**src/rtl/twos_comp_sign_mag_serializer_if.sv**
```systemverilog
// Handshake bundle between the two's-complement source, the serializer and the serial sink.
interface twos_comp_sign_mag_serializer_if #(
  parameter int unsigned WIDTH = 4
);
  logic [WIDTH-1:0] in_data;
  logic             in_valid;
  logic             in_ready;
  logic             ser_out;
  logic             ser_valid;
  logic             ser_ready;
  logic             ser_last;
  logic             sign_out;
  logic [WIDTH-1:0] mag_out;
  logic             done;

  modport master (
    output in_data, in_valid, ser_ready,
    input  in_ready, ser_out, ser_valid, ser_last, sign_out, mag_out, done
  );

  modport slave (
    input  in_data, in_valid, ser_ready,
    output in_ready, ser_out, ser_valid, ser_last, sign_out, mag_out, done
  );
endinterface

```
**src/rtl/twos_comp_sign_mag_serializer.sv**
```systemverilog
// Converts a two's-complement word to sign-magnitude and streams it out as
// a sign-first, magnitude-LSB-first frame with ready/valid backpressure.
module twos_comp_sign_mag_serializer #(
  parameter int unsigned WIDTH = 4
) (
  input  logic clk,
  input  logic rst,
  twos_comp_sign_mag_serializer_if.slave bus
);
  localparam int unsigned IDX_W = $clog2(WIDTH + 1);
  localparam logic [IDX_W-1:0] LAST_IDX = IDX_W'(WIDTH);

  typedef enum logic [1:0] {IDLE, SHIFT, DONE} state_t;

  state_t           state, state_next;
  logic [IDX_W-1:0] idx, idx_next;
  logic [WIDTH-1:0] sreg, sreg_next;
  logic             ser_out_next, ser_valid_next, ser_last_next;
  logic             sign_next, done_next, in_ready_next;
  logic [WIDTH-1:0] mag_next;

  logic             accept_c, hs_c, in_sign_c;
  logic [WIDTH-1:0] in_mag_c;

  assign accept_c  = bus.in_valid & bus.in_ready & (state == IDLE);
  assign hs_c      = bus.ser_valid & bus.ser_ready & (state == SHIFT);
  assign in_sign_c = bus.in_data[WIDTH-1];
  // Most-negative input wraps to itself, which reads correctly as an unsigned magnitude.
  assign in_mag_c  = in_sign_c ? WIDTH'(~bus.in_data + WIDTH'(1)) : bus.in_data;

  // State and all output registers
  always_ff @(posedge clk) begin
    if (rst) begin
      state         <= IDLE;
      idx           <= '0;
      sreg          <= '0;
      bus.ser_out   <= 1'b0;
      bus.ser_valid <= 1'b0;
      bus.ser_last  <= 1'b0;
      bus.sign_out  <= 1'b0;
      bus.mag_out   <= '0;
      bus.done      <= 1'b0;
      bus.in_ready  <= 1'b0;
    end else begin
      state         <= state_next;
      idx           <= idx_next;
      sreg          <= sreg_next;
      bus.ser_out   <= ser_out_next;
      bus.ser_valid <= ser_valid_next;
      bus.ser_last  <= ser_last_next;
      bus.sign_out  <= sign_next;
      bus.mag_out   <= mag_next;
      bus.done      <= done_next;
      bus.in_ready  <= in_ready_next;
    end
  end

  // Next-state decode
  always_comb begin
    state_next = state;
    case (state)
      IDLE:    if (accept_c) state_next = SHIFT;
      SHIFT:   if (hs_c && (idx == LAST_IDX)) state_next = DONE;
      DONE:    state_next = IDLE;
      default: state_next = IDLE;
    endcase
  end

  // Next values of datapath and registered outputs
  always_comb begin
    idx_next       = idx;
    sreg_next      = sreg;
    ser_out_next   = bus.ser_out;
    ser_valid_next = bus.ser_valid;
    ser_last_next  = bus.ser_last;
    sign_next      = bus.sign_out;
    mag_next       = bus.mag_out;
    done_next      = 1'b0;
    in_ready_next  = (state_next == IDLE);

    case (state)
      IDLE: begin
        if (accept_c) begin
          sign_next      = in_sign_c;
          mag_next       = in_mag_c;
          sreg_next      = in_mag_c;
          ser_out_next   = in_sign_c;
          ser_valid_next = 1'b1;
          ser_last_next  = 1'b0;
          idx_next       = '0;
        end
      end
      SHIFT: begin
        if (hs_c) begin
          if (idx == LAST_IDX) begin
            ser_out_next   = 1'b0;
            ser_valid_next = 1'b0;
            ser_last_next  = 1'b0;
            done_next      = 1'b1;
            idx_next       = '0;
            sreg_next      = '0;
          end else begin
            ser_out_next  = sreg[0];
            sreg_next     = sreg >> 1;
            idx_next      = idx + IDX_W'(1);
            ser_last_next = ((idx + IDX_W'(1)) == LAST_IDX);
          end
        end
      end
      DONE: begin
        ser_valid_next = 1'b0;
      end
      default: begin
        ser_valid_next = 1'b0;
      end
    endcase
  end
endmodule
```
**src/flat_wrapper.sv**
```systemverilog
// flat-port wrapper written by rule: the top's interface ports become plain ports
module twos_comp_sign_mag_serializer_flat 
#(
  parameter int unsigned WIDTH = 4
)
  (clk, rst, bus_in_data, bus_in_valid, bus_ser_ready, bus_in_ready, bus_ser_out, bus_ser_valid, bus_ser_last, bus_sign_out, bus_mag_out, bus_done);
  twos_comp_sign_mag_serializer_if #(.WIDTH(WIDTH)) bus_i ();
  input  logic clk;
  input  logic rst;
  input wire logic [$bits(bus_i.in_data)-1:0] bus_in_data;
  input wire logic [$bits(bus_i.in_valid)-1:0] bus_in_valid;
  input wire logic [$bits(bus_i.ser_ready)-1:0] bus_ser_ready;
  output wire logic [$bits(bus_i.in_ready)-1:0] bus_in_ready;
  output wire logic [$bits(bus_i.ser_out)-1:0] bus_ser_out;
  output wire logic [$bits(bus_i.ser_valid)-1:0] bus_ser_valid;
  output wire logic [$bits(bus_i.ser_last)-1:0] bus_ser_last;
  output wire logic [$bits(bus_i.sign_out)-1:0] bus_sign_out;
  output wire logic [$bits(bus_i.mag_out)-1:0] bus_mag_out;
  output wire logic [$bits(bus_i.done)-1:0] bus_done;
  assign bus_i.in_data = bus_in_data;
  assign bus_i.in_valid = bus_in_valid;
  assign bus_i.ser_ready = bus_ser_ready;
  assign bus_in_ready = bus_i.in_ready;
  assign bus_ser_out = bus_i.ser_out;
  assign bus_ser_valid = bus_i.ser_valid;
  assign bus_ser_last = bus_i.ser_last;
  assign bus_sign_out = bus_i.sign_out;
  assign bus_mag_out = bus_i.mag_out;
  assign bus_done = bus_i.done;
  twos_comp_sign_mag_serializer #(.WIDTH(WIDTH)) u_core (.clk(clk), .rst(rst), .bus(bus_i));
endmodule
```
**config.mk**
```make
export PLATFORM = ihp-sg13g2
export DESIGN_NAME = twos_comp_sign_mag_serializer_flat
export DESIGN_NICKNAME = d
export VERILOG_FILES = /design/src/rtl/twos_comp_sign_mag_serializer_if.sv /design/src/rtl/twos_comp_sign_mag_serializer.sv /design/src/flat_wrapper.sv
export SDC_FILE = /design/constraint.sdc
export NUM_CORES = 1
export LEC_CHECK = 0
export BUFFER_PORTS_ARGS = -buffer_cell sg13g2_buf_2
export CORE_AREA = 18 18 81 84
export DETAILED_ROUTE_END_ITERATION = 16
export DIE_AREA = 0 0 99 102
export PLACE_DENSITY = 0.68
export SLEW_MARGIN = 20
export SYNTH_ARGS = -nofsm -noshare
export SYNTH_HDL_FRONTEND = slang
export SYNTH_SLANG_ARGS = --single-unit
```
**constraint.sdc**
```tcl
create_clock -name clk -period 1.55 [get_ports clk]
set_clock_uncertainty 0.15 [all_clocks]
set_input_delay 0.2325 -clock clk [delete_from_list [all_inputs] [get_ports clk]]
set_output_delay 0.2325 -clock clk [all_outputs]
set_load 0.01 [all_outputs]
```
**ihp-sg13g2_excerpts/config.mk**
```make
# Excerpt of ihp-sg13g2/config.mk
# A value set with ?= is a default, which the design's own settings replace.
export DONT_USE_CELLS += \
sg13g2_lgcp_1 \
sg13g2_sighold \
sg13g2_slgcp_1 \
sg13g2_dfrbp_2
export MIN_ROUTING_LAYER    ?= Metal2
export MAX_ROUTING_LAYER    ?= Metal5
```
**ihp-sg13g2_excerpts/tech.lef**
```lef
# Excerpt of ihp-sg13g2/lef/sg13g2_tech.lef
LAYER Metal1
  TYPE ROUTING ;
  DIRECTION HORIZONTAL ;
  PITCH 0.42 ;
  WIDTH 0.16 ;
END Metal1
LAYER Metal2
  TYPE ROUTING ;
  DIRECTION VERTICAL ;
  PITCH 0.48 ;
  WIDTH 0.20 ;
END Metal2
LAYER Metal3
  TYPE ROUTING ;
  DIRECTION HORIZONTAL ;
  PITCH 0.42 ;
  WIDTH 0.20 ;
END Metal3
LAYER Metal4
  TYPE ROUTING ;
  DIRECTION VERTICAL ;
  PITCH 0.48 ;
  WIDTH 0.20 ;
END Metal4
LAYER Metal5
  TYPE ROUTING ;
  DIRECTION HORIZONTAL ;
  PITCH 0.42 ;
  WIDTH 0.20 ;
END Metal5
# Excerpt of ihp-sg13g2/lef/sg13g2_stdcell.lef
SITE CoreSite
  CLASS CORE ;
  SIZE 0.48 BY 3.78 ;
END CoreSite
```
**ihp-sg13g2_excerpts/setRC.tcl**
```tcl
# Excerpt of ihp-sg13g2/setRC.tcl
# Resistance in kohm and capacitance in pF, per um of wire. Final timing uses extracted values instead.
set_layer_rc -layer Metal2 -resistance 2.53519E-03 -capacitance 1.69121E-04
set_layer_rc -layer Metal3 -resistance 1.54329E-03 -capacitance 1.82832E-04
set_layer_rc -layer Metal4 -resistance 6.31424E-04 -capacitance 1.66454E-04
set_layer_rc -layer Metal5 -resistance 6.84051E-04 -capacitance 8.57431E-05
set_wire_rc -signal -resistance 2.07259E-03 -capacitance 1.73072E-04
set_wire_rc -clock -resistance 2.48603E-03 -capacitance 1.44812E-04
```
**ihp-sg13g2_excerpts/cells.lib**
```liberty
/* Parts of the Liberty data used for synthesis and timing (excerpt, values as in the source).
   Cells: for some kinds of gate, the type with the most total area after synthesis of run 1. Some
   cells of the worst setup path after layout of run 1 are included. Delay tables are given for some
   arcs of that path, cut to the rows and columns near its slews and loads. Where several tables fit
   an arc's edges, the slowest sets its delay; tables that set no delay on this path are left out.
   Everything else is left out. */
/* ihp-sg13g2/lib/sg13g2_stdcell_typ_1p20V_25C.lib */
library (sg13g2_stdcell_typ_1p20V_25C) {
  delay_model : table_lookup;
  capacitive_load_unit (1,pf);
  leakage_power_unit : "1pW";
  time_unit : "1ns";
  voltage_unit : "1V";
  input_threshold_pct_fall : 50;
  input_threshold_pct_rise : 50;
  nom_temperature : 25;
  nom_voltage : 1.2;
  output_threshold_pct_fall : 50;
  output_threshold_pct_rise : 50;
  slew_lower_threshold_pct_fall : 20;
  slew_lower_threshold_pct_rise : 20;
  slew_upper_threshold_pct_fall : 80;
  slew_upper_threshold_pct_rise : 80;
  operating_conditions (sg13g2_stdcell_typ_1p20V_25C) {
    process : 1;
    temperature : 25;
    voltage : 1.2;
  }
  lu_table_template (TIMING_DELAY_7x7ds1) {
    variable_1 : input_net_transition;
    variable_2 : total_output_net_capacitance;
  }
  cell (sg13g2_a21oi_1) {
    area : 9.072;
    cell_leakage_power : 114.477;
    pin (Y) {
      direction : "output";
      function : "!((A1*A2)+B1)";
      max_capacitance : 0.3;
    }
    pin (A1) {
      direction : "input";
      capacitance : 0.00301392;
    }
    pin (A2) {
      direction : "input";
      capacitance : 0.00304949;
    }
    pin (B1) {
      direction : "input";
      capacitance : 0.00287829;
    }
  }
  cell (sg13g2_a221oi_1) {
    area : 14.5152;
    pin (Y) {
      direction : "output";
      function : "!((A1*A2)+(B1*B2)+C1)";
      max_capacitance : 0.3;
      timing () {
        related_pin : "C1";
        timing_sense : negative_unate;
        timing_type : combinational;
        when : "(!A1 * !A2 * B1 * !B2)";
        cell_fall (TIMING_DELAY_7x7ds1) {
          index_1 ("0.0186, 0.0966");
          index_2 ("0.001, 0.0234");
          values ( \
            "0.0251661, 0.0766591", \
            "0.0502462, 0.123242" \
          );
        }
      }
    }
    pin (A1) {
      direction : "input";
      capacitance : 0.00296655;
    }
    pin (A2) {
      direction : "input";
      capacitance : 0.00300247;
    }
    pin (B1) {
      direction : "input";
      capacitance : 0.00292453;
    }
    pin (B2) {
      direction : "input";
      capacitance : 0.00302059;
    }
    pin (C1) {
      direction : "input";
      capacitance : 0.0028559;
    }
  }
  cell (sg13g2_a22oi_1) {
    area : 10.8486;
    pin (Y) {
      direction : "output";
      function : "!((A1*A2)+(B1*B2))";
      max_capacitance : 0.3;
      timing () {
        related_pin : "A2";
        timing_sense : negative_unate;
        timing_type : combinational;
        when : "(A1 * B1)";
        cell_rise (TIMING_DELAY_7x7ds1) {
          index_1 ("0.0186, 0.0966");
          index_2 ("0.0234, 0.039");
          values ( \
            "0.19217, 0.281642", \
            "0.225951, 0.315976" \
          );
        }
      }
    }
    pin (A1) {
      direction : "input";
      capacitance : 0.00310361;
    }
    pin (A2) {
      direction : "input";
      capacitance : 0.00309569;
    }
    pin (B1) {
      direction : "input";
      capacitance : 0.00303787;
    }
    pin (B2) {
      direction : "input";
      capacitance : 0.00301539;
    }
  }
  cell (sg13g2_buf_1) {
    area : 7.2576;
    pin (X) {
      direction : "output";
      function : "A";
      max_capacitance : 0.3;
      timing () {
        related_pin : "A";
        timing_sense : positive_unate;
        timing_type : combinational;
        cell_rise (TIMING_DELAY_7x7ds1) {
          index_1 ("0.174, 0.3294");
          index_2 ("0.001, 0.0234");
          values ( \
            "0.103788, 0.170779", \
            "0.132908, 0.202704" \
          );
        }
      }
    }
    pin (A) {
      direction : "input";
      capacitance : 0.00226339;
    }
  }
  cell (sg13g2_dfrbpq_1) {
    area : 48.9888;
    cell_leakage_power : 510.516;
    pin (Q) {
      direction : "output";
      function : "IQ";
      max_capacitance : 0.3;
      timing () {
        related_pin : "CLK";
        timing_sense : non_unate;
        timing_type : rising_edge;
        cell_rise (TIMING_DELAY_7x7ds1) {
          index_1 ("0.0186, 0.0966");
          index_2 ("0.0234, 0.039");
          values ( \
            "0.221556, 0.264872", \
            "0.259702, 0.303134" \
          );
        }
      }
    }
    pin (CLK) {
      direction : "input";
      capacitance : 0.00276968;
    }
    pin (D) {
      direction : "input";
      capacitance : 0.00141962;
    }
    pin (RESET_B) {
      direction : "input";
      capacitance : 0.00508666;
    }
    ff (IQ,IQN) {
      clear : "RESET_B'";
      clocked_on : "CLK";
      next_state : "D";
    }
  }
  cell (sg13g2_nand2_1) {
    area : 7.2576;
    cell_leakage_power : 81.2456;
    pin (Y) {
      direction : "output";
      function : "!(A*B)";
      max_capacitance : 0.3;
    }
    pin (A) {
      direction : "input";
      capacitance : 0.00288593;
    }
    pin (B) {
      direction : "input";
      capacitance : 0.00297812;
    }
  }
  cell (sg13g2_nor2_1) {
    area : 7.2576;
    pin (Y) {
      direction : "output";
      function : "!(A+B)";
      max_capacitance : 0.3;
      timing () {
        related_pin : "B";
        timing_sense : negative_unate;
        timing_type : combinational;
        cell_fall (TIMING_DELAY_7x7ds1) {
          index_1 ("0.0966, 0.174");
          index_2 ("0.001, 0.0234, 0.039");
          values ( \
            "0.0431965, 0.119781, 0.157191", \
            "0.0545436, 0.154157, 0.198188" \
          );
        }
      }
    }
    pin (A) {
      direction : "input";
      capacitance : 0.00304068;
    }
    pin (B) {
      direction : "input";
      capacitance : 0.00291906;
    }
  }
  cell (sg13g2_nor3_1) {
    area : 9.072;
    cell_leakage_power : 95.0841;
    pin (Y) {
      direction : "output";
      function : "!(A+B+C)";
      max_capacitance : 0.3;
      timing () {
        related_pin : "B";
        timing_sense : negative_unate;
        timing_type : combinational;
        cell_rise (TIMING_DELAY_7x7ds1) {
          index_1 ("0.0186, 0.0966");
          index_2 ("0.001, 0.0234, 0.039");
          values ( \
            "0.0713288, 0.270165, 0.406929", \
            "0.0964829, 0.298894, 0.436026" \
          );
        }
      }
    }
    pin (A) {
      direction : "input";
      capacitance : 0.00301098;
    }
    pin (B) {
      direction : "input";
      capacitance : 0.00302226;
    }
    pin (C) {
      direction : "input";
      capacitance : 0.00289876;
    }
  }
}
```
# [After elaboration in Yosys (flattened, before gate mapping)]
# Cells that the tools add are included.
[word_totals] reg_bits=19 out_inout_bits=10 elab_cells=58
[classes] addsub=2 eq_ne=6 muxes=25 bitwise=7 n_reduce_logical=8
[ops] operator="two-way mux 3 bit" count=4
[ops] operator="two-way mux 4 bit" count=3
[ops] operator="two-way mux 1 bit" count=10
[ops] operator="case mux 4 bit (2 select lines)" count=1
[ops] operator="equality test 3 bit (second input constant)" count=2
[ops] operator="case mux 1 bit (2 select lines)" count=3
[ops] operator="case mux 3 bit (2 select lines)" count=1
[ops] operator="AND reduction 3 bit" count=2
[ops] operator="adder 4 x 1 -> 4 bit (second input constant)" count=1
[ops] operator="bitwise AND 1 bit" count=4
[ops] operator="zero test 2 bit" count=2
[ops] operator="two-way mux 2 bit" count=2
[ops] operator="inequality test 2 x 1 -> 1 bit (second input constant)" count=2
[ops] operator="inverter 4 bit" count=1
[ops] operator="case mux 2 bit (2 select lines)" count=1
[ops] operator="adder 3 x 1 -> 3 bit (second input constant)" count=1
[ops] operator="OR reduction 3 bit" count=1
[ops] operator="equality test 2 x 1 -> 1 bit (second input constant)" count=1
[ops] operator="inequality test 2 bit (second input constant)" count=1
[ops] operator="inverter 1 bit" count=2
[ops] operator="AND reduction 2 bit" count=1
[ops] operator="nonzero test 2 bit" count=1
[ops] operator="logical AND 1 bit" count=1

# [Longest topological paths before layout]
# Gate-level depths: netlist of run 1.
[depth] depth_word=6 depth_mapped=5 mapped_depth_nobuf=4

# [Worst setup path before layout of run 1]
# No wires, ideal clock.
[synth_path] path_kind="input to register" from="input port bus_ser_ready" to="register u_core.bus.ser_last (netlist name)" setup_ps=124 t_arrival_ps=675 t_required_ps=1276 slack_ps=601 stages=5 path_buffers=1 path_cell_list="and2_1 and2_1 buf_8 nand4_1 a21oi_1"
[synth_between] elab_chain_cells=4
[synth_lines] element="start, declared" line="flat_wrapper.sv:12" text="input wire logic [$bits(bus_i.ser_ready)-1:0] bus_ser_ready;"
[synth_lines] element="bitwise AND 1 bit (2 in series)" line="twos_comp_sign_mag_serializer.sv:26" text="assign hs_c = bus.ser_valid & bus.ser_ready & (state == SHIFT);"
[synth_lines] element="inequality test 2 x 1 -> 1 bit (no line)"
[synth_lines] element="AND reduction 3 bit (no line)"
# Every way passes these cells.
# A chain may end at the register's enable or synchronous reset.

# [Worst setup path after layout of run 1]
[layout_path] from="register u_core.state[1]" to="register u_core.sreg[2]"
[layout_between] elab_chain_cells=4 word_cells_on_any_way=9
[layout_lines] element="start, declared" line="twos_comp_sign_mag_serializer.sv:15" text="state_t state, state_next;"
[layout_lines] element="start signal, assigned" line="twos_comp_sign_mag_serializer.sv:45" text="state <= state_next;"
[layout_lines] element="equality test 2 x 1 -> 1 bit / zero test 2 bit (equally long branches)" line="twos_comp_sign_mag_serializer.sv:26, twos_comp_sign_mag_serializer.sv:81, twos_comp_sign_mag_serializer.sv:25"
[layout_lines] element="bitwise AND 1 bit (on tied branches)" line="twos_comp_sign_mag_serializer.sv:26, twos_comp_sign_mag_serializer.sv:25"
[layout_lines] element="inequality test 2 x 1 -> 1 bit (no line)"
[layout_lines] element="AND reduction 3 bit (no line)"
[layout_lines] element="end signal, assigned" line="twos_comp_sign_mag_serializer.sv:47" text="sreg <= sreg_next;"
[layout_lines] element="end, declared" line="twos_comp_sign_mag_serializer.sv:17" text="logic [WIDTH-1:0] sreg, sreg_next;"
# Several ways; a longest one is shown, not always the timed one.

# [Cells and area after synthesis of run 1, for the excerpt's cell types]
[synth_cell_usage] cell="dfrbpq_1" count=19 area_um2=930.8
[synth_cell_usage] cell="nand2_1" count=15 area_um2=108.9
[synth_cell_usage] cell="a21oi_1" count=10 area_um2=90.7
[synth_cell_usage] cell="nor3_1" count=7 area_um2=63.5
[synth_cell_usage] cell="nor2_1" count=6 area_um2=43.5
[synth_cell_usage] cell="a221oi_1" count=2 area_um2=29.0
[synth_cell_usage] cell="a22oi_1" count=2 area_um2=21.7
[synth_cell_usage] cell="types not in the excerpt (17)" count=45 area_um2=479.0
[synth_cell_usage] cell="all cells" count=106 area_um2=1767.2

# [Cell delays on the worst setup path of the routed design of run 1]
# With extracted wires. A load is pins plus wire; the timer also models wire resistance, so a delay can differ from the table's value at that load.
[layout_path_start] path_kind="register to register" launch_clk_at_ns=0.1851
[layout_arcs] cell="dfrbpq_1" pins="CLK -> Q" edge_in_out="rise -> rise" input_wire_delay_ns=0.0000 input_transition_ns=0.0532 load_pF=0.0260 arc_delay_ns=0.2455
[layout_arcs] cell="nor2_1" pins="B -> Y" edge_in_out="rise -> fall" input_wire_delay_ns=0.0005 input_transition_ns=0.1115 load_pF=0.0107 arc_delay_ns=0.0805
[layout_arcs] cell="a22oi_1" pins="A2 -> Y" edge_in_out="fall -> rise" input_wire_delay_ns=0.0001 input_transition_ns=0.0564 load_pF=0.0246 arc_delay_ns=0.2152
[layout_arcs] cell="buf_1" pins="A -> X" edge_in_out="rise -> rise" input_wire_delay_ns=0.0002 input_transition_ns=0.2344 load_pF=0.0184 arc_delay_ns=0.1678
[layout_arcs] cell="a221oi_1" pins="C1 -> Y" edge_in_out="rise -> fall" input_wire_delay_ns=0.0000 input_transition_ns=0.0854 load_pF=0.0048 arc_delay_ns=0.0584
[layout_arcs] cell="nor3_1" pins="B -> Y" edge_in_out="fall -> rise" input_wire_delay_ns=0.0000 input_transition_ns=0.0837 load_pF=0.0039 arc_delay_ns=0.1183
[layout_capture] t_arrival_ns=1.0717 t_required_ns=1.4511 slack_ns=0.3794

==> results.toml, run 1 <==
[outcome]
status = "finished, final reports clean"

[worst_hold_path]
min_from = "rst"
min-delay-path-class = "primary input to flop"
holdPathEnd = "u_core.idx[0]"
whs_path_depth = 2

[clock_tree]
clk_pin_slew_ns = 0.05
cts_root_buf = "buf_2"
htree_levels = 2
clock_path_buffers = 2
ctsHoldBuffers = 0
ctsResizeCount = 0
cts_inserted_buffers = 5
postCtsSetupRepairBufs = 0
numClockSinks = 19
clk_latency_ns = 0.19
cts_tree = "built"

[global_route]
grtUsageTotal = 0.0459
antenna_found_initial = 0
grt_max_degree = 9
grt_pass1_vias = 829
grt-ovfl-total = 0
grt_first_pass_wirelength_mm = 4.99

[sta]
worst_slew_pin_slew_ns = 0.234
relSlewSlack = 0.907
drv_fanout = 0
fmax_mhz = 854
rsz0062_at_grt = "false"
fin_crit_ns = 1.17
hold_viol_final = 0
slew_violations = 0
tns_ns = 0
setup_viol = 0
period_share = 0.755

[synth]
syn-cell-area_sq_um = 1770
ys_types = 24
netlist_instances = 106
synth.avg_cell_area_sq_um = 16.7
netlist_top_cells_area = "dfrbpq_1 (53%), nand2_1 (6.2%), a21oi_1 (5.1%)"
yosysTopAreaCellShare = 0.527
synth-seq-cells = 19
yosys.area.top_type = "dfrbpq_1"
yosysWarnings = 1
seq_area_frac_synth = 0.527

[placement]
io_buffers = 17
dp_hpwl_mm = 2.38
place_congestion = 0.510

[finish]
diodes = 0
fin_nets = 153
final_common_cell = "buf_2"
areaGrowthSynthToFinish_pct = 14.3
final_cell_mix = "buf_2 (22), dfrbpq_1 (19), tiehi (19), nand2_1 (15)"
drive_gt1_frac = 0.160

[die]
die_area_sq_um = 10100
die_w_um = 99
core_sq_um = 4010
tap_cells = 0
rows = 17
fp.dieH_um = 102
start_util = 0.441
num_io_pins = 18

[pwr]
p_leak_nw = 130
power_density_nw_per_um2 = 456
ir_drop_mv = 3.66
total_power_mw = 0.921

[drt]
wire_per_inst_um = 20.2
drt_pass1_iterations = 4
viasPerCell = 5.50
drt_iter0_markers = 100
dr_total_vias = 792
drc = 0
drt-total-wl_mm = 2.91
ant_nets = 0

[setup_path]
cp-end-kind = "flop"
ff2ff_setup_slack_ns = 0.38
r2r_start = "u_core.state[1]"
critPathMaxFanout = 6
cp-startpoint = "u_core.state[1]"
cp-start-kind = "flop"
crit_type = "flop to flop"
arrival_ns = 1.07
worst_r2r_path_depth = 5
critical_path_required_ns = 1.45
r2r_end = "u_core.sreg[2]"

[run]
max-cap-violations = 0
## cells in the mapped netlist
master,n
dfrbpq_1,19
nand2_1,15
a21oi_1,10
nand3_1,10
nor3_1,7
and2_1,6
nor2_1,6
inv_1,5
buf_4,4
nor2b_1,3
o21ai_1,3
a221oi_1,2
a22oi_1,2
buf_8,2
nand4_1,2
xnor2_1,2
mux2_1,1
nand2b_1,1
nand3b_1,1
nor2b_2,1
or2_1,1
or3_1,1
tiehi,1
xor2_1,1
## cell families (layout without fill, tap and decap cells)
logic type	after synthesis	in the layout	share of synthesized area
other	1	19	0.00411
multiplexers	1	1	0.0103
flip-flops	19	19	0.527
buffers and inverters	11	31	0.0750
AO/OA/AOI/OAI	17	17	0.0954
XOR/XNOR	3	3	0.0246
AND/OR/NAND/NOR	54	54	0.264
## worst max-delay path by stage
stage                                      to
after CTS                      u_core.sreg[2]
after global placement         u_core.sreg[2]
after detailed placement       u_core.sreg[2]
after floorplan           u_core.bus.ser_last
final                          u_core.sreg[2]
after global routing           u_core.sreg[2]
## area by class of cell
class	instances	area, sq um
fillers	240	1990
flip-flops and latches	19	931
multi-input cells	75	697
repair buffers	20	176
tie cells	19	138
clock buffers	5	45.4
inverters	5	27.2
clock inverters	1	5.44
## report_power, final
group | switching (mW) | internal, mW | total (mW)
clock network | 0.0974 | 0.0659 | 0.163
logic | 0.0419 | 0.0268 | 0.0687
registers | 0.00688 | 0.682 | 0.689
total | 0.146 | 0.775 | 0.921
## through the flow
| step | util | hold slack [ns] | cells | worst slack (ns) | area [sq um] |
|---|---|---|---|---|---|
| after global placement | 0.491 | 0.136 | 138 | 0.369 | 1970 |
| after floorplan | - | 0.123 | 124 | 0.601 | 1900 |
| final | 0.504 | 0.0680 | 144 | 0.379 | 2020 |
| after CTS | 0.504 | 0.0513 | 144 | 0.361 | 2020 |
| after global routing | 0.504 | 0.0537 | 144 | 0.228 | 2020 |
| after detailed placement | 0.491 | 0.142 | 138 | 0.307 | 1970 |
## registers in the layout (all words and copies together), names as in the netlist
| name | cells |
|---|---|
| u_core.bus.sign_out | 1 |
| u_core.bus.ser_last | 1 |
| u_core.bus.mag_out | 4 |
| u_core.sreg | 4 |
| u_core.bus.ser_out | 1 |
| u_core.bus.ser_valid | 1 |
| u_core.bus.done | 1 |
| u_core.idx | 3 |
| u_core.bus.in_ready | 1 |
| u_core.state | 2 |
## per-layer routing
metal	wire length [um]	GRT usage	vias to the layer above
Metal1	-	-	430
Metal2	1670	0.118	354
Metal3	1220	0.0699	8
Metal4	19	0	0
Metal5	0	0	-
## critical path: stages (launching register included)
cell and delay (ns):
dfrbpq_1 0.25, nor2_1 0.08, a22oi_1 0.22, buf_1 0.17
a221oi_1 0.06, nor3_1 0.12
(Power assumes the default switching activity.)
==> run 2, diff against run 1 <==
--- a/config.mk
+++ b/config.mk
@@ -5,11 +5,12 @@
 export SDC_FILE = /design/constraint.sdc
 export NUM_CORES = 1
 export LEC_CHECK = 0
+export ABC_AREA = 1
 export BUFFER_PORTS_ARGS = -buffer_cell sg13g2_buf_2
 export CORE_AREA = 18 18 81 84
 export DETAILED_ROUTE_END_ITERATION = 16
 export DIE_AREA = 0 0 99 102
-export PLACE_DENSITY = 0.68
+export PLACE_DENSITY = 0.7
 export SLEW_MARGIN = 20
 export SYNTH_ARGS = -nofsm -noshare
 export SYNTH_HDL_FRONTEND = slang
==> constraint.sdc (replaced) <==
create_clock -name clk -period 1 [get_ports clk]
set_clock_uncertainty 0.15 [all_clocks]
set_input_delay 0.15 -clock clk [delete_from_list [all_inputs] [get_ports clk]]
set_output_delay 0.15 -clock clk [all_outputs]
set_load 0.01 [all_outputs]
==> run 2 against run 1 <==
Compared with the run above: first-iteration DRC count decreased by 51%; fmax rose by 17%; sequential share of layout area decreased by 7.3 points; design area increased by 20%; sequential power grew 60%; flip-flop and latch count did not move; via count grew 20%; worst hold slack worse by 0.045 ns; synthesized cell count increased by 14%; utilization increased by 9.9 points; non-clock buffer count up 30; total power rose by 72%; highest routed layer unchanged.
==> results.toml, run 2 <==
[outcome]
status = "finished, final reports clean"

[finish]
finish.utilization = 0.602
fin_nets = 203
diodes = 0
seqCellArea_sq_um = 936
areaGrowthSynthToFinish_pct = 37.9
final_cell_mix = "buf_2 (26), buf_1 (26), tiehi (19)"
drive_gt1_frac = 0.278
top_regs = "u_core.bus.mag_out: 4 flops, u_core.sreg: 4 flops, u_core.idx: 3 flops"
multi_input_area_sq_um = 793
fillers = 231
design_area_sq_um = 2410

[die]
tap_cells = 0
die_area_sq_um = 10100
core_sq_um = 4010
rows = 17
fp.dieH_um = 102
start_util = 0.437
die_w_um = 99
num_io_pins = 18

[synth]
synth_compound_area_frac = 0.0632
syn-cell-area_sq_um = 1750
ys_types = 20
netlist_instances = 121
synth-simple-area-share = 0.348
synth_flop_cell = "dfrbpq_1"
synth_common_cells = "nor2_1 (23), nand2_1 (22), dfrbpq_1 (19), inv_1 (11), nand3_1 (10)"
synth.avg_cell_area_sq_um = 14.5
synth.most_common_cell = "nor2_1"
muxShareOfSynthArea = 0
synth-seq-cells = 19
netlist_top_cells_area = "dfrbpq_1 (53%), nor2_1 (9.5%), nand2_1 (9.1%)"
synth_xor_area_frac = 0.00829
seq_area_frac_synth = 0.532
yosysTopAreaCellShare = 0.532
yosysWarnings = 1
synth_comb_area_leader = "simple AND/OR/NAND/NOR gates"
yosys.area.top_type = "dfrbpq_1"

[drt]
ant_nets = 0
wire_per_inst_um = 17.5
metal3_length_mm = 1.33
wl_metal2_mm = 2.01
viasPerCell = 4.90
dr_total_vias = 951
drt-total-wl_mm = 3.40
drt_pass1_iterations = 4
dr_wl_metal4_um = 65
drt_iter0_markers = 49
drc = 0

[pwr]
p_sw_mw = 0.299
total_power_mw = 1.58
p_leak_nw = 108
seq_power_share = 0.692
pwr-share-clk = 0.167
pwr-share-comb = 0.141
ir_drop_mv = 4.26
p_int_mw = 1.28
power.share.switching = 0.189
power_density_nw_per_um2 = 655

[clock_tree]
cts_inserted_buffers = 5
clk_pin_slew_ns = 0.05
cts_root_buf = "buf_2"
numClockSinks = 19
clk_latency_ns = 0.19
htree_levels = 2
clock_path_buffers = 2
cts_tree = "built"

[sta]
rsz0062_at_grt = "true"
drv_fanout = 0
fmax_mhz = 1000
fin_crit_ns = 0.997
worst_slew_pin_slew_ns = 0.150
hold_viol_final = 0
slew_violations = 0
tns_ns = 0
period_share = 0.997
relSlewSlack = 0.940
setup_viol = 0

[global_route]
antenna_found_initial = 0
grt-ovfl-total = 0
grt_first_pass_wirelength_mm = 5.39
grt_pass1_vias = 965
grtUsageTotal = 0.0481
grt_max_degree = 9

[setup_path]
worst_r2r_path_depth = 8
cp-start-kind = "flop"
crit_chain = "inv_4 > nor2_2 > nand2_2 > buf_4 > nand3_1 > nand2_1 > nor2_2 > nor2b_1"
max_stage_delay_ns = 0.21
cp-end-kind = "flop"
r2r_start = "u_core.state[0]"
arrival_ns = 0.93
critical_path_required_ns = 0.93
ff2ff_setup_slack_ns = 0.003
crit_path_top_delay_cell = "dfrbpq_2"
crit_type = "flop to flop"
critPathMaxFanout = 4
cp_common_cell = "nor2_2"
r2r_end = "u_core.bus.ser_out"

[placement]
dpl_cell_area_sq_um = 2140
dp_hpwl_mm = 2.47
io_buffers = 17
place_congestion = 0.470

[worst_hold_path]
min_from = "rst"
holdPathEnd = "u_core.idx[0]"
whs_path_depth = 3
min-delay-path-class = "primary input to flop"

[run]
max-cap-violations = 0
[run 2: cell types whose count changed after synthesis, moves of 3 or more]
cell | previous run | this run
nand2_2 | 0 | 3
nor2b_1 | 3 | 7
a21oi_1 | 10 | 5
buf_4 | 4 | 0
nor3_1 | 7 | 4
nand2_1 | 15 | 22
nor2_1 | 6 | 23
inv_1 | 5 | 11
and2_1 | 6 | 1
o21ai_1 | 3 | 6
[run 2: power by group through the flow]
stage	Combinational [mW]	Clock, mW	Sequential, mW
3_5_place_dp	0.186	0	1.11
2_1_floorplan	0.107	0	1.11
5_1_grt	0.250	0.308	1.10
6_report	0.223	0.264	1.10
4_1_cts	0.198	0.276	1.09
3_3_place_gp	0.181	0	1.11
[run 2: worst max path at each step]
stage                               endpoint             from
after floorplan               u_core.sreg[2]  u_core.state[0]
after global placement        u_core.sreg[3]     bus_in_valid
after detailed placement      u_core.sreg[2]  u_core.state[0]
after CTS                     u_core.sreg[3]  u_core.state[1]
after global routing          u_core.sreg[3]  u_core.state[1]
final                     u_core.bus.ser_out  u_core.state[0]
[run 2: layout make-up]
class | instances | share of cell area
Clock buffer | 5 | 0.0188
Clock inverter | 1 | 0.00225
Inverter | 12 | 0.0301
Multi-Input combinational cell | 88 | 0.328
Sequential cell | 19 | 0.388
Tie cell | 19 | 0.0571
Timing Repair Buffer | 50 | 0.176
[run 2: cell families (layout without fill, tap and decap cells)]
| family | Yosys count | in the layout |
|---|---|---|
| other | 1 | 19 |
| XOR/XNOR | 1 | 1 |
| buffers and inverters | 13 | 68 |
| AO/OA/AOI/OAI | 12 | 12 |
| flip-flops | 19 | 19 |
| AND/OR/NAND/NOR | 75 | 75 |
[run 2: what timing repair did]
action,4_1_cts,5_1_grt
pin swaps,5,9
hold endpoints to repair,3,0
setup endpoints to repair,11,16
setup buffers,8,10
hold buffers,1,0
resized for setup,5,18
[run 2: critical path, delay by kind of cell, from the launching register on]
family	cells	cell delay [ns]
flip-flops	1	0.21
buffers and inverters	2	0.13
AND/OR/NAND/NOR	6	0.39
[run 2: metal layers]
layer / up-vias / share of wire / GRT usage
Metal5: - / 0 / 0
Metal1: 528 / - / -
Metal2: 413 / 0.59 / 0.124
Metal4: 0 / 0.019 / 0
Metal3: 10 / 0.39 / 0.0736
[run 2: metrics by stage]
stage,hold slack [ns],worst slack (ns),std cells
finish,0.0230,0.00254,194
global placement,0.140,-0.0276,170
detailed placement,0.141,-0.0386,170
floorplan,0.117,0.0279,139
global route,0.0188,-0.0734,194
CTS,0.0172,0.00202,185
==> run 3, diff against run 2 <==
--- a/config.mk
+++ b/config.mk
@@ -10,7 +10,7 @@
 export CORE_AREA = 18 18 81 84
 export DETAILED_ROUTE_END_ITERATION = 16
 export DIE_AREA = 0 0 99 102
-export PLACE_DENSITY = 0.7
+export PLACE_DENSITY = 0.67
 export SLEW_MARGIN = 20
 export SYNTH_ARGS = -nofsm -noshare
 export SYNTH_HDL_FRONTEND = slang
==> constraint.sdc (replaced) <==
create_clock -name clk -period 1.23 [get_ports clk]
set_clock_uncertainty 0.15 [all_clocks]
set_input_delay 0.1845 -clock clk [delete_from_list [all_inputs] [get_ports clk]]
set_output_delay 0.1845 -clock clk [all_outputs]
set_load 0.01 [all_outputs]
==> run 3 against run 2 <==
Compared with the run above: setup slack improved by 0.10 ns; die area unchanged; critical endpoint is now u_core.bus.mag_out[2]; cell count fell by 15%; global-route usage decreased by 0.43 points; largest power group unchanged; highest routed layer unchanged; routed wire length is 16% lower; worst hold slack improved by 0.031 ns; sequential power fell by 19%; total power shrank 22%; first-iteration DRC count grew 16%; design area decreased by 12%; count of clock-buffer cells in the layout did not move; non-clock buffer count decreased by 29.
==> results.toml, run 3 (same netlist as run 2, synthesis figures left out) <==
[sta]
drv_fanout = 0
rsz0062_at_grt = "false"
tns_ns = 0
fmax_mhz = 888
worst_slew_pin_slew_ns = 0.211
hold_viol_final = 0
setup_viol = 0
fin_crit_ns = 1.13
period_share = 0.915
slew_violations = 0
relSlewSlack = 0.916
whs_ns = 0.0545

[finish]
diodes = 0
final_common_cell = "nor2_1"
fin_nets = 174
top_regs = "u_core.bus.mag_out: 4 flops, u_core.sreg: 4 flops, u_core.idx: 3 flops"
areaGrowthSynthToFinish_pct = 20.9
drive_gt1_frac = 0.170
final_cell_mix = "nor2_1 (23), nand2_1 (22), buf_2 (22), dfrbpq_1 (19), tiehi (19)"
stdcell_count = 165

[clock_tree]
ctsHoldBuffers = 0
cts_root_buf = "buf_2"
clk_latency_ns = 0.19
ctsResizeCount = 0
clock_path_buffers = 2
cts_tree = "built"
cts_inserted_buffers = 5
clk_pin_slew_ns = 0.06
postCtsSetupRepairBufs = 0
numClockSinks = 19
htree_levels = 2

[setup_path]
worst_r2r_path_depth = 7
critPathMaxFanout = 7
cp-end-kind = "flop"
critical_path_required_ns = 1.14
arrival_ns = 1.04
cp-start-kind = "primary input"
worstSetupPathDepth = 6
cp.buffers_inverters = 4
max_stage_delay_ns = 0.36
crit_type = "primary input to flop"
crit_family = "buffers and inverters"
crit_path_top_delay_cell = "dlygate4sd3_1"
crit_chain = "dlygate4sd3_1 > buf_2 > inv_1 > buf_1 > o21ai_1 > a21oi_1"

[pwr]
p_leak_nw = 126
ir_drop_mv = 2.79
power_density_nw_per_um2 = 585

[drt]
drt_pass1_iterations = 4
drc = 0
drt_iter0_markers = 57
dr_total_vias = 815
drt-total-wl_mm = 2.85
viasPerCell = 4.94
wire_per_inst_um = 17.3
ant_nets = 0

[die]
start_util = 0.437
die_w_um = 99
num_io_pins = 18
die_area_sq_um = 10100
fp.dieH_um = 102
core_sq_um = 4010
tap_cells = 0
rows = 17

[global_route]
antenna_found_initial = 0
grt_pass1_vias = 820
grtUsageTotal = 0.0438
grt-ovfl-total = 0
grt_max_degree = 9
grt_first_pass_wirelength_mm = 4.65

[placement]
dp_hpwl_mm = 2.31
io_buffers = 17
place_inst = 158
place_congestion = 0.471

[worst_hold_path]
min-delay-path-class = "primary input to flop"
whs_path_depth = 3

[outcome]
status = "finished, final reports clean"

[run]
max-cap-violations = 0
## run 3: changes by cell type in the layout (fill, tap and decap cells not counted), sizes merged
cell  change
buf      -29
## run 3: metrics by stage
| stage | setup slack, ns | area, sq um | utilization | power [mW] |
|---|---|---|---|---|
| floorplan | 0.258 | 1880 | - | 0.991 |
| global placement | 0.114 | 2050 | 0.511 | 1.04 |
| detailed placement | 0.103 | 2050 | 0.511 | 1.04 |
| CTS | 0.122 | 2100 | 0.524 | 1.25 |
| global route | 0.00272 | 2120 | 0.528 | 1.30 |
| finish | 0.104 | 2120 | 0.528 | 1.24 |
## run 3: layout make-up
type | count | area [sq um]
tie cells | 19 | 138
clock buffers | 5 | 45.4
fillers | 233 | 1890
flip-flops and latches | 19 | 931
clock inverters | 1 | 5.44
repair buffers | 21 | 192
inverters | 12 | 70.8
multi-input cells | 88 | 735
## run 3: worst reg2reg max path: cells and delay by family (launching register included)
kind | cells | stage delay (ns)
AND/OR/NAND/NOR | 6 | 0.55
flip-flops | 1 | 0.22
buffers and inverters | 1 | 0.04
## run 3: where the power goes
part	switching, mW	internal (mW)	total [mW]
Sequential	0.0120	0.876	0.888
Clock	0.129	0.0832	0.212
Combinational	0.0828	0.0556	0.139
Total	0.224	1.01	1.24
## run 3: final timing paths
| path | start | endpoint | slack, ns |
|---|---|---|---|
| min reg2reg | u_core.bus.mag_out[3] | u_core.bus.mag_out[3] | 0.16 |
| min | bus_in_data[3] | u_core.bus.mag_out[3] | 0.05 |
| max reg2reg | u_core.state[0] | u_core.sreg[2] | 0.14 |
| max | rst | u_core.bus.mag_out[2] | 0.10 |
## run 3: routing by layer
layer,GRT usage,vias to the layer above,routed length (um)
Metal2,0.112,330,1600
Metal3,0.0673,18,1170
Metal1,-,467,-
Metal5,0,-,0
Metal4,0,0,79
